<file path="config.mk">
export PLATFORM = asap7
export DESIGN_NAME = axi4_lite_cmd_master_flat
export DESIGN_NICKNAME = d
export VERILOG_FILES = /design/src/rtl/axi4_lite_cmd_master.sv /design/src/flat_wrapper.sv
export SDC_FILE = /design/constraint.sdc
export NUM_CORES = 1
export LEC_CHECK = 0
export BUFFER_PORTS_ARGS = -buffer_cell BUFx2_ASAP7_75t_R
export CORE_MARGIN = 2
export CORE_UTILIZATION = 40
export CORNER = TC
export CTS_CLUSTER_DIAMETER = 5
export CTS_CLUSTER_SIZE = 40
export DETAILED_ROUTE_END_ITERATION = 10
export HOLD_SLACK_MARGIN = 12.0
export PLACE_DENSITY_LB_ADDON = 0.08
export SLEW_MARGIN = 20
export SYNTH_ARGS = -nofsm -noshare
export SYNTH_HDL_FRONTEND = slang
export SYNTH_SLANG_ARGS = --single-unit
</file>
<file path="constraint.sdc">
# times in ps, capacitances in fF
create_clock -name aclk -period 290 [get_ports aclk]
set_clock_uncertainty 20 [all_clocks]
set_input_delay 0 -clock aclk [delete_from_list [all_inputs] [get_ports aclk]]
set_output_delay 0 -clock aclk [all_outputs]
set_load 1 [all_outputs]
</file>
<file path="src/rtl/axi4_lite_cmd_master.sv">
// AXI4-Lite configuration package, channel bundle and a single-outstanding
// command-to-AXI4-Lite initiator with an optional response timeout.

package axi4_lite_pkg;
  typedef struct packed {
    int unsigned A;  // address width
    int unsigned N;  // data bytes
    int unsigned I;  // ID width, 0 = no ID
  } axi4_lite_cfg_t;
endpackage

interface axi4_lite_if #(
  parameter axi4_lite_pkg::axi4_lite_cfg_t CONFIG = '{A: 32, N: 4, I: 0}
);
  // ID fields keep one bit when I == 0 so the bundle never has zero-width nets.
  localparam int unsigned IW = (CONFIG.I > 0) ? CONFIG.I : 1;

  logic                    awvalid;
  logic                    awready;
  logic [CONFIG.A-1:0]     awaddr;
  logic [2:0]              awprot;
  logic [IW-1:0]           awid;
  logic                    wvalid;
  logic                    wready;
  logic [8*CONFIG.N-1:0]   wdata;
  logic [CONFIG.N-1:0]     wstrb;
  logic                    bvalid;
  logic                    bready;
  logic [1:0]              bresp;
  logic [IW-1:0]           bid;
  logic                    arvalid;
  logic                    arready;
  logic [CONFIG.A-1:0]     araddr;
  logic [2:0]              arprot;
  logic [IW-1:0]           arid;
  logic                    rvalid;
  logic                    rready;
  logic [8*CONFIG.N-1:0]   rdata;
  logic [1:0]              rresp;
  logic [IW-1:0]           rid;

  modport master (
    output awvalid, awaddr, awprot, awid, wvalid, wdata, wstrb, bready,
           arvalid, araddr, arprot, arid, rready,
    input  awready, wready, bvalid, bresp, bid, arready, rvalid, rdata, rresp, rid
  );

  modport slave (
    input  awvalid, awaddr, awprot, awid, wvalid, wdata, wstrb, bready,
           arvalid, araddr, arprot, arid, rready,
    output awready, wready, bvalid, bresp, bid, arready, rvalid, rdata, rresp, rid
  );
endinterface

module axi4_lite_cmd_master
  import axi4_lite_pkg::*;
#(
  parameter axi4_lite_cfg_t CONFIG  = '{A: 32, N: 4, I: 0},
  parameter int unsigned    TIMEOUT = 0
) (
  input  logic                  aclk,
  input  logic                  aresetn,
  input  logic                  cmd_valid,
  output logic                  cmd_ready,
  input  logic                  cmd_write,
  input  logic [CONFIG.A-1:0]   cmd_addr,
  input  logic [8*CONFIG.N-1:0] cmd_wdata,
  input  logic [CONFIG.N-1:0]   cmd_wstrb,
  output logic                  rsp_valid,
  input  logic                  rsp_ready,
  output logic [8*CONFIG.N-1:0] rsp_rdata,
  output logic [1:0]            rsp_resp,
  output logic                  rsp_timeout,
  axi4_lite_if.master           axi4_m
);

  localparam int unsigned AW = CONFIG.A;
  localparam int unsigned NB = CONFIG.N;
  localparam int unsigned DW = 8 * CONFIG.N;

  // Counter is one bit when the timeout is disabled; it is never consulted then.
  localparam int unsigned TW   = (TIMEOUT > 0) ? $clog2(TIMEOUT + 1) : 1;
  localparam logic [TW-1:0] TSAT = TW'(TIMEOUT);
  localparam logic [TW-1:0] TLIM = TW'((TIMEOUT > 0) ? TIMEOUT - 1 : 0);

  typedef enum logic [2:0] {
    StIdle,
    StWrite,
    StWaitB,
    StRead,
    StWaitR,
    StResp
  } state_e;

  state_e          state_q;
  logic [AW-1:0]   addr_q;
  logic [DW-1:0]   wdata_q;
  logic [NB-1:0]   wstrb_q;
  logic            aw_done_q;
  logic            w_done_q;
  logic            awvalid_q;
  logic            wvalid_q;
  logic            arvalid_q;
  logic            bready_q;
  logic            rready_q;
  logic            cmd_ready_q;
  logic            rsp_valid_q;
  logic [DW-1:0]   rsp_rdata_q;
  logic [1:0]      rsp_resp_q;
  logic            rsp_timeout_q;
  logic [TW-1:0]   tcnt_q;

  logic aw_hs, w_hs, ar_hs, b_hs, r_hs;
  logic busy, advance, tmo_fire;

  // Handshakes, the per-state completing event, and the timeout decision.
  always_comb begin
    aw_hs   = awvalid_q & axi4_m.awready;
    w_hs    = wvalid_q & axi4_m.wready;
    ar_hs   = arvalid_q & axi4_m.arready;
    b_hs    = bready_q & axi4_m.bvalid;
    r_hs    = rready_q & axi4_m.rvalid;
    busy    = 1'b0;
    advance = 1'b0;
    unique case (state_q)
      StWrite: begin
        busy    = 1'b1;
        advance = (aw_done_q | aw_hs) & (w_done_q | w_hs);
      end
      StWaitB: begin
        busy    = 1'b1;
        advance = b_hs;
      end
      StRead: begin
        busy    = 1'b1;
        advance = ar_hs;
      end
      StWaitR: begin
        busy    = 1'b1;
        advance = r_hs;
      end
      default: ;
    endcase
    // A handshake landing in the expiry cycle beats the timeout.
    tmo_fire = (TIMEOUT != 0) && busy && (tcnt_q >= TLIM) && !advance;
  end

  // Transaction FSM with all channel and response outputs registered.
  always_ff @(posedge aclk) begin
    if (!aresetn) begin
      state_q       <= StIdle;
      addr_q        <= '0;
      wdata_q       <= '0;
      wstrb_q       <= '0;
      aw_done_q     <= 1'b0;
      w_done_q      <= 1'b0;
      awvalid_q     <= 1'b0;
      wvalid_q      <= 1'b0;
      arvalid_q     <= 1'b0;
      bready_q      <= 1'b0;
      rready_q      <= 1'b0;
      cmd_ready_q   <= 1'b1;
      rsp_valid_q   <= 1'b0;
      rsp_rdata_q   <= '0;
      rsp_resp_q    <= 2'b00;
      rsp_timeout_q <= 1'b0;
      tcnt_q        <= '0;
    end else begin
      if (busy && tcnt_q != TSAT) tcnt_q <= tcnt_q + 1'b1;

      unique case (state_q)
        StIdle: begin
          if (cmd_valid && cmd_ready_q) begin
            addr_q      <= cmd_addr;
            wdata_q     <= cmd_wdata;
            wstrb_q     <= cmd_wstrb;
            aw_done_q   <= 1'b0;
            w_done_q    <= 1'b0;
            tcnt_q      <= '0;
            cmd_ready_q <= 1'b0;
            // Any post-timeout drain ends once a new command is taken.
            bready_q    <= 1'b0;
            rready_q    <= 1'b0;
            if (cmd_write) begin
              state_q   <= StWrite;
              awvalid_q <= 1'b1;
              wvalid_q  <= 1'b1;
            end else begin
              state_q   <= StRead;
              arvalid_q <= 1'b1;
            end
          end
        end
        StWrite: begin
          if (aw_hs) begin
            aw_done_q <= 1'b1;
            awvalid_q <= 1'b0;
          end
          if (w_hs) begin
            w_done_q <= 1'b1;
            wvalid_q <= 1'b0;
          end
          if (advance) begin
            state_q  <= StWaitB;
            bready_q <= 1'b1;
          end
        end
        StWaitB: begin
          if (b_hs) begin
            state_q       <= StResp;
            bready_q      <= 1'b0;
            rsp_valid_q   <= 1'b1;
            rsp_rdata_q   <= '0;
            rsp_resp_q    <= axi4_m.bresp;
            rsp_timeout_q <= 1'b0;
          end
        end
        StRead: begin
          if (ar_hs) begin
            state_q   <= StWaitR;
            arvalid_q <= 1'b0;
            rready_q  <= 1'b1;
          end
        end
        StWaitR: begin
          if (r_hs) begin
            state_q       <= StResp;
            rready_q      <= 1'b0;
            rsp_valid_q   <= 1'b1;
            rsp_rdata_q   <= axi4_m.rdata;
            rsp_resp_q    <= axi4_m.rresp;
            rsp_timeout_q <= 1'b0;
          end
        end
        StResp: begin
          if (rsp_ready) begin
            state_q     <= StIdle;
            rsp_valid_q <= 1'b0;
            cmd_ready_q <= 1'b1;
          end
        end
        default: state_q <= StIdle;
      endcase

      // Abandon the transaction: drop pending valids and drain late B/R beats.
      if (tmo_fire) begin
        state_q       <= StResp;
        awvalid_q     <= 1'b0;
        wvalid_q      <= 1'b0;
        arvalid_q     <= 1'b0;
        bready_q      <= 1'b1;
        rready_q      <= 1'b1;
        rsp_valid_q   <= 1'b1;
        rsp_rdata_q   <= '0;
        rsp_resp_q    <= 2'b11;
        rsp_timeout_q <= 1'b1;
      end
    end
  end

  assign cmd_ready   = cmd_ready_q;
  assign rsp_valid   = rsp_valid_q;
  assign rsp_rdata   = rsp_rdata_q;
  assign rsp_resp    = rsp_resp_q;
  assign rsp_timeout = rsp_timeout_q;

  assign axi4_m.awvalid = awvalid_q;
  assign axi4_m.awaddr  = addr_q;
  assign axi4_m.awprot  = 3'b000;
  assign axi4_m.awid    = '0;
  assign axi4_m.wvalid  = wvalid_q;
  assign axi4_m.wdata   = wdata_q;
  assign axi4_m.wstrb   = wstrb_q;
  assign axi4_m.bready  = bready_q;
  assign axi4_m.arvalid = arvalid_q;
  assign axi4_m.araddr  = addr_q;
  assign axi4_m.arprot  = 3'b000;
  assign axi4_m.arid    = '0;
  assign axi4_m.rready  = rready_q;

  // Response IDs are deliberately ignored.
  logic unused_ids;
  assign unused_ids = ^{axi4_m.bid, axi4_m.rid};

endmodule

</file>
<file path="src/flat_wrapper.sv">
// flat-port wrapper written by rule: the top's interface ports become plain ports
module axi4_lite_cmd_master_flat import axi4_lite_pkg::*;
#(
  parameter axi4_lite_cfg_t CONFIG  = '{A: 32, N: 4, I: 0},
  parameter int unsigned    TIMEOUT = 0
)
  (aclk, aresetn, cmd_valid, cmd_ready, cmd_write, cmd_addr, cmd_wdata, cmd_wstrb, rsp_valid, rsp_ready, rsp_rdata, rsp_resp, rsp_timeout, axi4_m_awvalid, axi4_m_awaddr, axi4_m_awprot, axi4_m_awid, axi4_m_wvalid, axi4_m_wdata, axi4_m_wstrb, axi4_m_bready, axi4_m_arvalid, axi4_m_araddr, axi4_m_arprot, axi4_m_arid, axi4_m_rready, axi4_m_awready, axi4_m_wready, axi4_m_bvalid, axi4_m_bresp, axi4_m_bid, axi4_m_arready, axi4_m_rvalid, axi4_m_rdata, axi4_m_rresp, axi4_m_rid);
  axi4_lite_if #(.CONFIG(CONFIG)) axi4_m_i ();
  input  logic aclk;
  input  logic aresetn;
  input  logic cmd_valid;
  output logic cmd_ready;
  input  logic cmd_write;
  input  logic [CONFIG.A-1:0] cmd_addr;
  input  logic [8*CONFIG.N-1:0] cmd_wdata;
  input  logic [CONFIG.N-1:0] cmd_wstrb;
  output logic rsp_valid;
  input  logic rsp_ready;
  output logic [8*CONFIG.N-1:0] rsp_rdata;
  output logic [1:0] rsp_resp;
  output logic rsp_timeout;
  output wire logic [$bits(axi4_m_i.awvalid)-1:0] axi4_m_awvalid;
  output wire logic [$bits(axi4_m_i.awaddr)-1:0] axi4_m_awaddr;
  output wire logic [$bits(axi4_m_i.awprot)-1:0] axi4_m_awprot;
  output wire logic [$bits(axi4_m_i.awid)-1:0] axi4_m_awid;
  output wire logic [$bits(axi4_m_i.wvalid)-1:0] axi4_m_wvalid;
  output wire logic [$bits(axi4_m_i.wdata)-1:0] axi4_m_wdata;
  output wire logic [$bits(axi4_m_i.wstrb)-1:0] axi4_m_wstrb;
  output wire logic [$bits(axi4_m_i.bready)-1:0] axi4_m_bready;
  output wire logic [$bits(axi4_m_i.arvalid)-1:0] axi4_m_arvalid;
  output wire logic [$bits(axi4_m_i.araddr)-1:0] axi4_m_araddr;
  output wire logic [$bits(axi4_m_i.arprot)-1:0] axi4_m_arprot;
  output wire logic [$bits(axi4_m_i.arid)-1:0] axi4_m_arid;
  output wire logic [$bits(axi4_m_i.rready)-1:0] axi4_m_rready;
  input wire logic [$bits(axi4_m_i.awready)-1:0] axi4_m_awready;
  input wire logic [$bits(axi4_m_i.wready)-1:0] axi4_m_wready;
  input wire logic [$bits(axi4_m_i.bvalid)-1:0] axi4_m_bvalid;
  input wire logic [$bits(axi4_m_i.bresp)-1:0] axi4_m_bresp;
  input wire logic [$bits(axi4_m_i.bid)-1:0] axi4_m_bid;
  input wire logic [$bits(axi4_m_i.arready)-1:0] axi4_m_arready;
  input wire logic [$bits(axi4_m_i.rvalid)-1:0] axi4_m_rvalid;
  input wire logic [$bits(axi4_m_i.rdata)-1:0] axi4_m_rdata;
  input wire logic [$bits(axi4_m_i.rresp)-1:0] axi4_m_rresp;
  input wire logic [$bits(axi4_m_i.rid)-1:0] axi4_m_rid;
  assign axi4_m_awvalid = axi4_m_i.awvalid;
  assign axi4_m_awaddr = axi4_m_i.awaddr;
  assign axi4_m_awprot = axi4_m_i.awprot;
  assign axi4_m_awid = axi4_m_i.awid;
  assign axi4_m_wvalid = axi4_m_i.wvalid;
  assign axi4_m_wdata = axi4_m_i.wdata;
  assign axi4_m_wstrb = axi4_m_i.wstrb;
  assign axi4_m_bready = axi4_m_i.bready;
  assign axi4_m_arvalid = axi4_m_i.arvalid;
  assign axi4_m_araddr = axi4_m_i.araddr;
  assign axi4_m_arprot = axi4_m_i.arprot;
  assign axi4_m_arid = axi4_m_i.arid;
  assign axi4_m_rready = axi4_m_i.rready;
  assign axi4_m_i.awready = axi4_m_awready;
  assign axi4_m_i.wready = axi4_m_wready;
  assign axi4_m_i.bvalid = axi4_m_bvalid;
  assign axi4_m_i.bresp = axi4_m_bresp;
  assign axi4_m_i.bid = axi4_m_bid;
  assign axi4_m_i.arready = axi4_m_arready;
  assign axi4_m_i.rvalid = axi4_m_rvalid;
  assign axi4_m_i.rdata = axi4_m_rdata;
  assign axi4_m_i.rresp = axi4_m_rresp;
  assign axi4_m_i.rid = axi4_m_rid;
  axi4_lite_cmd_master #(.CONFIG(CONFIG), .TIMEOUT(TIMEOUT)) u_core (.aclk(aclk), .aresetn(aresetn), .cmd_valid(cmd_valid), .cmd_ready(cmd_ready), .cmd_write(cmd_write), .cmd_addr(cmd_addr), .cmd_wdata(cmd_wdata), .cmd_wstrb(cmd_wstrb), .rsp_valid(rsp_valid), .rsp_ready(rsp_ready), .rsp_rdata(rsp_rdata), .rsp_resp(rsp_resp), .rsp_timeout(rsp_timeout), .axi4_m(axi4_m_i));
endmodule
</file>
==> metrics.cfg <==
[outcome]
status=complete, but fails checks
violations=hold timing

[sta]
fmax_mhz=3460
finalSetupViolations=0
slew_viol_final=0
fin_crit_ps=289
setup_tns_ps=0
whs_ps=-37.4
hold_violations=59
worst_pin_slew_ps=85.1
relSlewSlack_pct=73.4
post-route-period-util_pct=99.6
final.setup.worst_slack_ps=1.04

[synthesis]
synth_xor_area_share_pct=0
synthTopCellsByArea=DFFHQNx1, OA211x2, NAND2x1
ys.flop_type=DFFHQNx1
syn_avg_cell_area_um2=0.124
ys_ff_latch=114
synth_compound_area_share_pct=20.7
netlist_instances=620
synthArstFlopShare_pct=0
synth_comb_area_leader=compound AO/OA/AOI/OAI gates
synthSimpleGateAreaFrac_pct=18.9
synth_largest_area_cell=DFFHQNx1
yosysSeqAreaShare_pct=43.3
ys_warn_count=1
synth_area_um2=76.7
synth_top_area_share_pct=43.3
synthDistinctLibCells=29
synth_adder_area_share_pct=0

[drt]
num_vias=8080
route.final.wire_length_um=2650
post_drt_wl_per_cell_um=1.92
drtIter0Drc=134
drt_pre_antenna_iters=4
detail_route.vias_per_cell=5.86
ant_nets=0
drc=0

[floorplanning]
dieWidth_um=17.9
ioPinCount=266
fp.coreArea_um2=186
die_y_um=17.9
initial_core_util_pct=41.3
dieArea_um2=319
row_count=50

[place]
gp_congestion=0.556
hpwl_um=1650
place_ws_ps=4.13
dp_cells=922
place_area_um2=93.7
portBuffers=254

[critical_path]
worstPathRequired_ps=337
path_class=flop to flop
end_kind=flop
cp_data_arrival_time_ps=336
crit_fanout=25
cp-start-kind=flop

[global_route]
grt.overflow.total=0
grt_usage_pct=8.34
grt_max_degree=40
grt_pass1_wl_um=3470
grt_pass1_vias=6795

[power_and_ir_drop]
p_leak_nw=125
ir_worst_vdd_mv=4.99
powerDensity_nw_per_um2=16200

[clock_network]
htreeDepth=4
cts_tree=done
clk_path_buf_depth=2
numClockSinks=114
clock_latency_ps=81
root_buffer=BUFx4
ctsResizeCount=0
clk_pin_slew_ps=14
cts-buffers-inserted=17

[layout]
fin_area_um2=130
syn2layout_area_growth_pct=69.5
post_layout_nonfiller_instances=1378
diodes=0
nNetsFinal=1381
layout-drive-gt1-share_pct=66.9
nFillCells=888

[hold_path]
worstHoldPathType=input port to flop

[run]
drv_cap=0

[synthesized netlist by cell type (all sizes together), types with 3 or more instances]
library cell	instances
AND2	4
AND3	38
AND4	5
AO21	7
AO221	3
AOI21	10
BUF	83
DFFHQN	114
INV	121
NAND2	75
NOR2	33
OA21	39
OA211	75
[state kept, by name, indices dropped and copies added, names as in the netlist]
name                   cells
u_core.rsp_valid           1
u_core.axi4_m.araddr      32
u_core.axi4_m.rready       1
u_core.axi4_m.wdata       32
u_core.axi4_m.wstrb        4
u_core.cmd_ready           1
u_core.axi4_m.arvalid      1
u_core.w_done_q            1
u_core.state_q             3
u_core.axi4_m.bready       1
u_core.axi4_m.awvalid      1
u_core.rsp_rdata          32
u_core.aw_done_q           1
u_core.rsp_resp            2
u_core.axi4_m.wvalid       1
[cells in the final DEF, fill, tap and decap left out, types with 3 or more instances in the layout]
| master | instances |
|---|---|
| BUFx3 | 9 |
| DFFHQNx1 | 114 |
| INVx1 | 119 |
| INVx3 | 4 |
| AND2x2 | 4 |
| OA21x2 | 39 |
| NOR2x1 | 33 |
| NAND2x1 | 74 |
| AND3x1 | 38 |
| BUFx10 | 20 |
| AOI21x1 | 10 |
| AND4x1 | 5 |
| AO21x1 | 7 |
| TIELOx1 | 9 |
| OA211x2 | 75 |
| AO221x1 | 3 |
| BUFx2 | 680 |
| BUFx6f | 15 |
[stage by stage]
| stage | utilization (%) | total power [W] | hold slack (ps) |
|---|---|---|---|
| 2_1_floorplan | - | 0.00128 | -1.64 |
| 3_3_place_gp | 50.4 | 0.00143 | 15.8 |
| 3_5_place_dp | 50.4 | 0.00144 | 16.0 |
| 4_1_cts | 60.9 | 0.00204 | -66.6 |
| 5_1_grt | 70.0 | 0.00217 | -41.6 |
| 6_report | 70.0 | 0.00211 | -37.4 |
[what timing repair did]
item	4_1_cts	5_1_grt
hold buffers	193	230
setup endpoints to repair	0	38
endpoints found under the hold margin	114	114
setup buffers	0	1
[metal layers]
layer  wire length (um)  part of all wire [%]  vias to the layer above  GRT usage [%]
M1                    -                     -                     3235              -
M4                  305                    12                      181           4.67
M7                    0                     0                        -              0
M2                  874                    33                     4060           16.1
M6                    0                     0                        0              0
M3                 1300                    49                      602           16.3
M5                  172                   6.5                        2           3.89
[cells by family (layout without fill, tap and decap cells)]
| family | count (synthesis) | in the layout |
|---|---|---|
| simple gates | 162 | 162 |
| compound gates | 139 | 139 |
| buf+inv | 204 | 854 |
| flops | 114 | 114 |
| other cells | 1 | 9 |
[report_power, final]
part | switching [W] | internal, W
clock | 0.000198 | 0.000362
combinational | 0.000390 | 0.000439
sequential | 0.0000728 | 0.000646
total | 0.000661 | 0.00145
[path summary, 6_finish.rpt]
kind                               from                      end  slack (ps)  depth (start not counted)
setup / recovery      u_core.state_q[1]  u_core.axi4_m.wdata[17]           1                          7
setup reg to reg      u_core.state_q[1]  u_core.axi4_m.wdata[17]           1                          7
hold / removal          axi4_m_bresp[0]       u_core.rsp_resp[0]         -37                          5
hold reg to reg   u_core.axi4_m.awvalid    u_core.axi4_m.awvalid          39                          1
[critical path, cell delays in order, from the launching register on]
cell and delay, ps:
DFFHQNx1 59, BUFx3 28, NAND2x2 10, OR4x1 42, BUFx6f 25, BUFx6f 29
NAND2x1 20, OA211x2 29
[cell type report]
type | instances | area [um^2] | area share, %
Tap cell | 100 | 2.92 | 2.24
Timing Repair Buffer | 701 | 52.3 | 40.2
Tie cell | 9 | 0.394 | 0.303
Multi-Input combinational cell | 301 | 30.4 | 23.4
Clock buffer | 27 | 5.07 | 3.90
Clock inverter | 5 | 0.394 | 0.303
Inverter | 121 | 5.32 | 4.09
Sequential cell | 114 | 33.2 | 25.6
No activity file was read; power rests on OpenSTA's default activity.
